<file path="src/rtl/axis_fork_dispatch.sv">
// AXI4-Stream 1-to-M_COUNT fork: round-robin per packet or broadcast per beat, job-based.
// Optional per-channel output beat counters when AXIS_FORK_DISPATCH_STATS_EN is defined.
module axis_fork_dispatch #(
    parameter int M_COUNT       = 4,
    parameter int DATA_WIDTH    = 64,
    parameter int PKT_CNT_WIDTH = 16
) (
    input  logic                          clk,
    input  logic                          rst,
    input  logic                          fork_enable,
    input  logic                          fork_mode,
    input  logic [M_COUNT-1:0]            chan_mask,
    input  logic [PKT_CNT_WIDTH-1:0]      pkt_count,
    output logic                          fork_busy,
    output logic                          fork_done,
    input  logic [DATA_WIDTH-1:0]         s_axis_tdata,
    input  logic                          s_axis_tlast,
    input  logic                          s_axis_tvalid,
    output logic                          s_axis_tready,
    output logic [M_COUNT*DATA_WIDTH-1:0] m_axis_tdata,
    output logic [M_COUNT-1:0]            m_axis_tlast,
    output logic [M_COUNT-1:0]            m_axis_tvalid,
`ifdef AXIS_FORK_DISPATCH_STATS_EN
    output logic [M_COUNT*32-1:0]         stat_beats,
`endif
    input  logic [M_COUNT-1:0]            m_axis_tready
);

    localparam int PTR_W = (M_COUNT > 1) ? $clog2(M_COUNT) : 1;

    typedef enum logic [1:0] {IDLE, RUN, DRAIN} state_t;

    state_t                   state_reg;
    logic                     mode_reg;
    logic [M_COUNT-1:0]       mask_reg;
    logic [PKT_CNT_WIDTH-1:0] cnt_reg;
    logic [PTR_W-1:0]         rr_ptr_reg;
    logic [M_COUNT-1:0]       pending_reg;
    logic [DATA_WIDTH-1:0]    tdata_reg;
    logic                     tlast_reg;
    logic                     done_reg;

    logic [M_COUNT-1:0]       pending_left;
    logic [M_COUNT-1:0]       rr_onehot;
    logic [PTR_W-1:0]         rr_next;
    logic [PTR_W-1:0]         rr_first;
    logic                     in_fire;
    logic                     job_start;

    // Channels still owing acceptance after this cycle's handshakes.
    assign pending_left  = pending_reg & ~m_axis_tready;
    assign s_axis_tready = (state_reg == RUN) && (pending_left == '0);
    assign in_fire       = s_axis_tvalid && s_axis_tready;
    assign job_start     = (state_reg == IDLE) && fork_enable && (chan_mask != '0);

    // Next enabled channel above the pointer, wrapping; falls back to itself for a single-bit mask.
    always_comb begin
        int cand;
        cand    = 0;
        rr_next = rr_ptr_reg;
        for (int i = M_COUNT; i >= 1; i--) begin
            cand = (int'(rr_ptr_reg) + i) % M_COUNT;
            if (mask_reg[PTR_W'(cand)]) rr_next = PTR_W'(cand);
        end
    end

    always_comb begin
        rr_first = '0;
        for (int i = M_COUNT - 1; i >= 0; i--) begin
            if (chan_mask[PTR_W'(i)]) rr_first = PTR_W'(i);
        end
    end

    always_ff @(posedge clk) begin
        if (rst) begin
            state_reg   <= IDLE;
            mode_reg    <= 1'b0;
            mask_reg    <= '0;
            cnt_reg     <= '0;
            rr_ptr_reg  <= '0;
            pending_reg <= '0;
            tdata_reg   <= '0;
            tlast_reg   <= 1'b0;
            done_reg    <= 1'b0;
        end else begin
            done_reg    <= 1'b0;
            pending_reg <= pending_left;
            if (in_fire) begin
                pending_reg <= mode_reg ? mask_reg : rr_onehot;
                tdata_reg   <= s_axis_tdata;
                tlast_reg   <= s_axis_tlast;
            end
            case (state_reg)
                IDLE: begin
                    if (job_start) begin
                        mode_reg   <= fork_mode;
                        mask_reg   <= chan_mask;
                        cnt_reg    <= (pkt_count == '0) ? PKT_CNT_WIDTH'(1) : pkt_count;
                        rr_ptr_reg <= rr_first;
                        state_reg  <= RUN;
                    end
                end
                RUN: begin
                    if (in_fire && s_axis_tlast) begin
                        cnt_reg <= cnt_reg - PKT_CNT_WIDTH'(1);
                        if (!mode_reg) rr_ptr_reg <= rr_next;
                        if (cnt_reg == PKT_CNT_WIDTH'(1)) state_reg <= DRAIN;
                    end
                end
                DRAIN: begin
                    if (pending_left == '0) begin
                        state_reg <= IDLE;
                        done_reg  <= 1'b1;
                    end
                end
                default: state_reg <= IDLE;
            endcase
        end
    end

    generate
        for (genvar gi = 0; gi < M_COUNT; gi++) begin : g_chan
            assign rr_onehot[gi]                               = (rr_ptr_reg == PTR_W'(gi));
            assign m_axis_tdata[gi*DATA_WIDTH +: DATA_WIDTH]   = tdata_reg;
            assign m_axis_tlast[gi]                            = tlast_reg & pending_reg[gi];
        end
    endgenerate

    assign m_axis_tvalid = pending_reg;
    assign fork_busy     = (state_reg == RUN);
    assign fork_done     = done_reg;

`ifdef AXIS_FORK_DISPATCH_STATS_EN
    generate
        for (genvar gi = 0; gi < M_COUNT; gi++) begin : g_stat
            logic [31:0] beat_cnt_reg;
            always_ff @(posedge clk) begin
                if (rst || job_start) begin
                    beat_cnt_reg <= '0;
                end else if (pending_reg[gi] && m_axis_tready[gi] && (beat_cnt_reg != 32'hFFFF_FFFF)) begin
                    beat_cnt_reg <= beat_cnt_reg + 32'd1;
                end
            end
            assign stat_beats[gi*32 +: 32] = beat_cnt_reg;
        end
    endgenerate
`endif

endmodule

</file>
<file path="config.mk">
export PLATFORM = asap7
export DESIGN_NAME = axis_fork_dispatch
export DESIGN_NICKNAME = d
export VERILOG_FILES = /design/src/rtl/axis_fork_dispatch.sv
export SDC_FILE = /design/constraint.sdc
export NUM_CORES = 1
export LEC_CHECK = 0
export ABC_AREA = 1
export BUFFER_PORTS_ARGS = -buffer_cell BUFx2_ASAP7_75t_R
export CELL_PAD_IN_SITES_DETAIL_PLACEMENT = 0
export CELL_PAD_IN_SITES_GLOBAL_PLACEMENT = 1
export CORE_MARGIN = 3
export CORE_UTILIZATION = 36
export CORNER = TC
export DETAILED_ROUTE_END_ITERATION = 8
export GPL_TIMING_DRIVEN = 0
export PLACE_DENSITY_LB_ADDON = 0.1
export SYNTH_ARGS = -nofsm -noshare
export SYNTH_HDL_FRONTEND = slang
export SYNTH_SLANG_ARGS = --single-unit
</file>
<file path="constraint.sdc">
# times in ps, capacitances in fF
create_clock -name clk -period 430 [get_ports clk]
set_clock_uncertainty 15 [all_clocks]
set_input_delay 43 -clock clk [delete_from_list [all_inputs] [get_ports clk]]
set_output_delay 43 -clock clk [all_outputs]
set_load 0.5 [all_outputs]
</file>
======== Word-level counts from Yosys, hierarchy flattened ========
Index checks and enable logic that the tools add are counted.
word-level totals
  bits in registers ....................... 95
  bits of input ports ..................... 94
  output and inout bits ................... 267
  word-level logic and storage cells ...... 87
cells by class
  $add $sub $neg .......................... 5
  $lt $le $gt $ge ......................... 4
  eq/ne operators ......................... 12
  multiplexer cells ....................... 34
  bitwise logic cells ..................... 7
  reduce and logical (&&, ||, !) cells .... 16
operators by type and width
  operator                                                                 count
  16-bit 2-to-1 mux                                                        3
  16-bit case mux with 2 select lines                                      1
  2-bit 2-to-1 mux                                                         12
  16-bit by 1-bit == test with 1-bit output, second input constant         1
  16-bit zero test                                                         1
  2-bit by 4-bit < comparator with 1-bit output, second input constant     4
  16-bit by 1-bit subtractor with 16-bit output, second input constant     1
  1-bit 2-to-1 mux                                                         10
  1-bit binary-select mux with 2-bit select                                4
  4-bit 2-to-1 mux                                                         2
  2-bit == test, second input constant                                     3
  2-bit inequality test, second input constant                             3
  2-bit case mux with 3 select lines                                       1
  1-bit logical AND                                                        5
  5-bit by 1-bit inequality test with 1-bit output, second input constant  1
  5-bit AND reduction                                                      1
  2-bit by 1-bit adder with 2-bit output, second input constant            2
  2-bit adder, second input constant                                       2
  1-bit AND                                                                4
  4-bit AND                                                                1
  2-bit by 1-bit == test with 1-bit output, second input constant          2
  2-bit zero test                                                          2
  4-bit zero test                                                          1
  2-bit by 1-bit inequality test with 1-bit output, second input constant  2
  other kinds (9)                                                          9

======== Depth between registers and ports, before layout ========
Gate-level depths: netlist of run 1.
  word-level depth ........................ 11
  mapped depth ............................ 11
  mapped depth without buffers ............ 10

======== Worst setup path after synthesis of run 1 ========
No wires, ideal clock.
  path kind ............................... register to register
  from .................................... register state_reg[1]
  to ...................................... register cnt_reg[9]
  setup time .............................. 18.2 ps
  data arrival time ....................... 260.6 ps
  data required time ...................... 396.8 ps
  slack ................................... 136.2 ps
  stages on the path, launching flop included .. 10
  buffers on the path ..................... 1
  period minus slack after synthesis ...... 293.8 ps
  cell sequence ........................... DFFHQNx1 INVx3 NOR2x2 INVx3 AO31x2 NAND2x2 NOR2x2 BUFx6f OA21x2 OA21x2
between the ends
  longest elaborated chain between the ends .. 6
  elaborated cells between the ends (all ways) .. 12
  classes of those cells .................. eq/ne: 3; mux: 1; reduce/logical: 8
ends and longest elaborated chain
  what                                                               RTL line  text
  start, declared                                                    33        state_t state_reg;
  start signal, assigned                                             76        state_reg <= IDLE;
  start signal, assigned                                             100       state_reg <= RUN;
  start signal, assigned                                             107       if (cnt_reg == PKT_CNT_WIDTH'(1)) state_reg <= DRAIN;
  2-bit by 1-bit == test with 1-bit output                           52, 93
  1-bit logical AND                                                  52        assign s_axis_tready = (state_reg == RUN) && (pending_left == '0);
  1-bit logical AND                                                  53        assign in_fire = s_axis_tvalid && s_axis_tready;
  1-bit logical AND                                                  104       if (in_fire && s_axis_tlast) begin
  2-bit by 1-bit inequality test with 1-bit output (no source line)  n/a
  3-bit AND reduction (no source line)                               n/a
  end signal, assigned                                               98        cnt_reg <= (pkt_count == '0) ? PKT_CNT_WIDTH'(1) : pkt_count;
  end signal, assigned                                               105       cnt_reg <= cnt_reg - PKT_CNT_WIDTH'(1);
  end, declared                                                      36        logic [PKT_CNT_WIDTH-1:0] cnt_reg;
Parallel ways exist; a longest one is shown, timed or not.
A chain may end at the register's enable or synchronous reset.

======== Final worst setup path of run 1 ========
  from .................................... register state_reg[1]
  to ...................................... output fork_busy
between the ends
  longest elaborated chain between the ends .. 1
ends and longest elaborated chain
  what                                      RTL line  text
  2-bit by 1-bit == test with 1-bit output  130       assign fork_busy = (state_reg == RUN);
  end, declared                             14        output logic fork_busy,
No other way between the ends.

==> flow_summary.ini, run 1 <==
[status]
status = finished, final reports clean

[final_layout]
drive_gt1_frac = 0.745
final_area_um2 = 126
layout_common_cells = BUFx2 (728), OA21x2 (162), INVx1 (100), DFFHQNx1 (95), NOR2x1 (27)
layout_commonest_cell = BUFx2
layout.nets = 1366
syn_to_final_growth_pct = 50.3
n_antenna_cell = 0
largest_reg_flops = 64
final_cells = 1387

[setup_path]
reg2reg_to = cnt_reg[13]$_SDFFE_PP0P_
cp-endpoint = fork_busy
crit_cells = 4
end_kind = output port
cp_slowest_cell = DFFHQNx1
critPathKind = flip-flop to output port
critical_path.cell_chain = INVx3, NOR2x2, BUFx2, BUFx2
ff2ff_setup_slack_ps = 97
critPathLaunch = state_reg[1]$_SDFFE_PP0P_
timing.rr.start = state_reg[1]$_SDFFE_PP0P_
cp-start-kind = flip-flop
reg2regPathDepth = 10
path_common_cell = BUFx2
critPathMaxStageDelay_ps = 82
arrival_ps = 278
crit_required_ps = 372
crit_path_max_fanout = 10
cp_top_family = buffers and inverters
critPathBufInv = 3

[synth]
syn_inst = 753
async_flop_share = 0
ys_types = 35
syn_nets = 847
synthFlopType = DFFHQNx1
ys_seq_area_frac = 0.330
yosys_warnings = 1
syn_avg_cell_area_um2 = 0.112
synth_seq_cells = 95
syn_area_um2 = 84.0

[floorplanning]
initial_core_util = 0.371
die_w_um = 21.3
dieArea_um2 = 453
core_area_um2 = 226
chipHeight_um = 21.3
io_pins = 361
num_rows = 55

[global_route]
grt_max_degree = 16
grt_pass1_vias = 7428
grt_pass1_wl_mm = 4.71
grt_use_total = 0.0845
gr-total-overflow = 0

[place]
numPortBuffers = 359
place_area_um2 = 113
pre_cts_ws_ps = 111
hpwl_mm = 2.81
place_inst = 1222
place_congestion = 0.540

[timing]
rsz0062_at_grt = false
fin_crit_ps = 336
finalHoldViolations = 0
setup_viol = 0
relSlewSlack = 0.784
worst_pin_slew_ps = 69.2
drv_slew = 0
setup_tns_ps = 0
fin_ws_ps = 93.8
post-route-period-util = 0.782
clock.fmax_mhz = 2970

[power]
p_int_w = 0.000548
pwr-share-seq = 0.385
combPwrFrac = 0.398
powerDensity_nw_per_um2 = 6280
p_sw_frac = 0.309
clock_power_share = 0.217
vdd_drop_max_v = 0.00196
leakagePower_nw = 134
p_sw_w = 0.000244
power_w = 0.000792

[routing]
drt.antenna.violating_nets = 0
wl_m3_mm = 1.42
wire_per_inst_um = 2.38
via_count = 7983
first_pass_iters = 3
finalWirelength_mm = 3.30
drcViolationCount = 0
drtIter0Drc = 86
viasPerCell = 5.76
wl_m2_mm = 1.18
m4_length_um = 417

[clock_network]
clockBufferDepth = 2
clk_latency_ps = 66
cts_root_buffer = BUFx4
cts_buffers = 9
cts_tree = built
clock_sinks = 95
cts_max_level = 3
clk_pin_slew_ps = 31

[worst_hold_path]
worstHoldPathType = primary input to flip-flop

[flow_run]
maxCapViolations = 0
-- kinds of logic (layout without fill, tap and decap cells) --
| group | after synthesis | count (layout) | synth area share |
|---|---|---|---|
| compound gates | 227 | 227 | 0.285 |
| flops | 95 | 95 | 0.330 |
| simple gates | 97 | 97 | 0.121 |
| xor+xnor | 6 | 6 | 0.0116 |
| buf+inv | 328 | 852 | 0.253 |
-- layer usage --
| layer | global-route usage | part of all wire |
|---|---|---|
| M2 | 0.162 | 0.36 |
| M3 | 0.160 | 0.43 |
| M4 | 0.0523 | 0.13 |
| M5 | 0.0416 | 0.087 |
| M6 | 0 | 0 |
| M7 | 0 | 0 |
-- repair_timing --
item	CTS	global route
setup buffers	0	0
gates resized for setup	0	0
hold buffers	143	6
endpoints found under the hold margin	82	6
-- tightest hold or removal path, delay by kind of cell --
kind                   cells  cell delay, ps
AO/OA/AOI/OAI              1              13
buffers and inverters      2              45
-- synth_stat cells (3+ instances only) --
| master | instances | area [um^2] |
|---|---|---|
| BUFx2 | 218 | 15.9 |
| OA21x2 | 162 | 16.5 |
| INVx1 | 100 | 4.37 |
| DFFHQNx1 | 95 | 27.7 |
| NOR2x1 | 27 | 2.36 |
| AO21x1 | 20 | 1.75 |
| NAND2x1 | 18 | 1.57 |
| AOI21x1 | 16 | 1.87 |
| OAI21x1 | 13 | 1.52 |
| AND2x2 | 11 | 0.962 |
| AND3x1 | 7 | 0.612 |
| OA211x2 | 7 | 0.816 |
| NAND3x1 | 5 | 0.802 |
| OR2x2 | 5 | 0.437 |
| OR3x1 | 5 | 0.437 |
| XOR2x2 | 5 | 0.802 |
| NOR2x2 | 4 | 0.583 |
| OR4x1 | 4 | 0.408 |
| BUFx4f | 3 | 0.350 |
| NOR3x1 | 3 | 0.481 |
| OAI22x1 | 3 | 0.437 |
-- power groups by stage --
stage	Clock (W)	Combinational, W	Sequential, W
after CTS	0.000174	0.000319	0.000305
after floorplan	0	0.000193	0.000315
after global placement	0	0.000295	0.000317
final	0.000172	0.000315	0.000305
after global routing	0.000181	0.000334	0.000307
after detailed placement	0	0.000295	0.000317
-- area by class of cell --
class / instances / area [um^2]
clock buffers: 13 / 1.71
well taps: 110 / 3.21
fillers: 1363 / 99.9
plain buffers: 224 / 16.6
repair buffers: 508 / 37.0
inverters: 104 / 4.64
multi-input cells: 330 / 35.0
flip-flops and latches: 95 / 27.7
clock inverters: 3 / 0.262
-- per-stage QoR --
| stage | utilization | hold slack [ps] |
|---|---|---|
| after floorplan | - | 38.8 |
| after global placement | 0.501 | 53.7 |
| after detailed placement | 0.501 | 55.3 |
| after CTS | 0.556 | 0.126 |
| after global routing | 0.558 | 0.654 |
| final | 0.558 | 2.35 |
-- worst min-delay path by stage --
| stage | end | slack, ps | cells after the start | start |
|---|---|---|---|---|
| after floorplan | mask_reg[0]$_SDFFE_PP0P_ | 39 | 1 | chan_mask[0] |
| after global placement | cnt_reg[3]$_SDFFE_PP0P_ | 54 | 2 | cnt_reg[3]$_SDFFE_PP0P_ |
| after detailed placement | cnt_reg[3]$_SDFFE_PP0P_ | 55 | 2 | cnt_reg[3]$_SDFFE_PP0P_ |
| after CTS | tdata_reg[34]$_SDFFE_PP0P_ | 0.1 | 3 | s_axis_tdata[34] |
| after global routing | rr_ptr_reg[0]$_SDFFE_PP0P_ | 0.7 | 3 | rst |
| final | cnt_reg[14]$_SDFFE_PP0P_ | 2 | 3 | rst |
Note: power is estimated with default switching activity, not from simulation.
==> run 2, diff against run 1 <==
- ABC_AREA: 1 -> 0
- CORE_UTILIZATION: 36 -> 30
- clock period: 430 -> 300 ps (I/O delays scaled with it)
==> flow_summary.ini, run 2 <==
[clock_network]
cts_max_level = 3
clk_pin_slew_ps = 29
clockBufferDepth = 2
clk_latency_ps = 69
cts_root_buffer = BUFx4
cts_buffers = 9
clock_sinks = 95
cts_tree = built

[floorplanning]
dieArea_um2 = 504
io_pins = 361
initial_core_util = 0.306
chipHeight_um = 22.5
die_w_um = 22.5
num_rows = 60
core_area_um2 = 266

[power]
vdd_drop_max_v = 0.00306
leakagePower_nw = 135
powerDensity_nw_per_um2 = 9190

[final_layout]
drive_gt1_frac = 0.711
n_antenna_cell = 0
multiInputGateArea_um2 = 32.2
syn_to_final_growth_pct = 58.3
fillers = 1618
seq_area_um2 = 27.7
layout_commonest_cell = BUFx2
largest_reg_flops = 64
layout.nets = 1391
layout_common_cells = BUFx2 (744), INVx1 (95), DFFHQNx1 (95), OA211x2 (78), NAND2x1 (77)
post-route-util = 0.484

[global_route]
grt_use_m2 = 0.145
grt_max_degree = 16
grt_pass1_vias = 7539
m4_usage = 0.0530
grt_use_total = 0.0778
busiest_layer = M3
gr-total-overflow = 0
grt_pass1_wl_mm = 4.83
grt_util_m3 = 0.150

[setup_path]
cp-start-kind = flip-flop
crit_required_ps = 353
critPathKind = flip-flop to flip-flop
reg2regPathDepth = 8
end_kind = flip-flop
crit_path_max_fanout = 7
reg2reg_to = rr_ptr_reg[1]$_SDFFE_PP0P_
ff2ff_setup_slack_ps = 3
arrival_ps = 349
timing.rr.start = m_axis_tvalid[2]$_SDFF_PP0_

[synth]
post_synth_most_frequent_cells = BUFx2 (225), INVx1 (99), DFFHQNx1 (95), NAND2x1 (78), OA211x2 (78)
syn_area_um2 = 81.3
syn_inst = 737
syn_nets = 831
synth_seq_cells = 95
async_flop_share = 0
ys_seq_area_frac = 0.341
ys_types = 33
synthMostInstantiatedCell = BUFx2
yosys_warnings = 1
synth_top_cell_area_share = 0.341
synth.area.top_cells = DFFHQNx1 (34%), BUFx2 (20%), OA211x2 (11%)
yosysTopAreaCell = DFFHQNx1
synthFlopType = DFFHQNx1
syn_avg_cell_area_um2 = 0.110

[worst_hold_path]
worstHoldStart = pkt_count[1]
min_to = cnt_reg[1]$_SDFFE_PP0P_
worstHoldPathType = primary input to flip-flop
hold_path_depth = 5

[routing]
drtIter0Drc = 129
finalWirelength_mm = 3.42
viasPerCell = 5.74
drt.antenna.violating_nets = 0
first_pass_iters = 4
drcViolationCount = 0
wire_per_inst_um = 2.40
via_count = 8168

[timing]
post-route-period-util = 0.989
setup_viol = 0
hold_ws_ps = 3.20
fin_crit_ps = 297
drv_slew = 0
clock.fmax_mhz = 3370
relSlewSlack = 0.701
worst_pin_slew_ps = 95.6
rsz0062_at_grt = true
finalHoldViolations = 0

[place]
hpwl_mm = 2.84
numPortBuffers = 360
place_congestion = 0.521

[status]
status = finished, final reports clean

[flow_run]
maxCapViolations = 0
-- run 2: worst max path at each step --
stage                                      startpoint                         end  slack [ps]
after global routing      m_axis_tvalid[2]$_SDFF_PP0_  rr_ptr_reg[1]$_SDFFE_PP0P_          -4
after global placement      state_reg[0]$_SDFFE_PP0P_     cnt_reg[1]$_SDFFE_PP0P_         -34
final                     m_axis_tvalid[2]$_SDFF_PP0_  rr_ptr_reg[1]$_SDFFE_PP0P_           3
after floorplan           m_axis_tvalid[2]$_SDFF_PP0_  rr_ptr_reg[0]$_SDFFE_PP0P_           2
after detailed placement    state_reg[0]$_SDFFE_PP0P_     cnt_reg[1]$_SDFFE_PP0P_         -30
after CTS                 m_axis_tvalid[2]$_SDFF_PP0_  rr_ptr_reg[0]$_SDFFE_PP0P_          -4
-- run 2: logic make-up (layout without fill, tap and decap cells) --
family          after synthesis  in the layout  synth area share
buf+inv                     332            897             0.267
flops                        95             95             0.341
simple gates                157            157             0.175
xor+xnor                      1              1           0.00197
compound gates              152            152             0.215
-- run 2: power breakdown --
| group | total, W | switching [W] | internal [W] |
|---|---|---|---|
| sequential | 0.000439 | 0.0000225 | 0.000416 |
| clock | 0.000302 | 0.000134 | 0.000168 |
| combinational | 0.000442 | 0.000185 | 0.000257 |
| total | 0.00118 | 0.000341 | 0.000841 |
-- run 2: repair_timing --
item                                    4_1_cts  5_1_grt
pin swaps                                     5        7
cloned                                        0        0
resized for setup                            17       10
setup buffers                                12       12
hold buffers                                164        1
endpoints found under the hold margin        86        1
endpoints found under the setup margin       76       75
-- run 2: metal layers --
metal | wire [um] | vias up
M1 | - | 3327
M6 | 0 | 0
M5 | 275 | 2
M2 | 1170 | 4102
M7 | 0 | -
M4 | 485 | 210
M3 | 1490 | 527
-- run 2: metrics by stage --
| step | TNS (ps) | total power (W) | cells | instance area, um^2 | setup slack, ps |
|---|---|---|---|---|---|
| after floorplan | 0 | 0.000705 | 737 | 81.3 | 1.80 |
| after global placement | -1004 | 0.000851 | 1217 | 111 | -33.8 |
| after detailed placement | -933 | 0.000849 | 1217 | 111 | -29.6 |
| after CTS | -7.64 | 0.00119 | 1409 | 127 | -3.82 |
| after global routing | -8.69 | 0.00123 | 1422 | 129 | -3.90 |
| final | 0 | 0.00118 | 1422 | 129 | 3.23 |
-- run 2: final cells by class --
class / instances / share of cell area
flip-flops and latches: 95 / 0.215
repair buffers: 549 / 0.315
clock buffers: 15 / 0.0194
inverters: 99 / 0.0343
multi-input cells: 310 / 0.250
clock inverters: 1 / 0.000793
plain buffers: 233 / 0.138
well taps: 120 / 0.0272
-- run 2: worst max-delay path, stage by stage (launching register included) --
cell,delay [ps]
DFFHQNx1,67
OAI22x1,21
OR5x1,50
BUFx6f,24
OA22x2,26
AOI221x1,32
BUFx3,28
OAI22x1,10
AND2x2,24
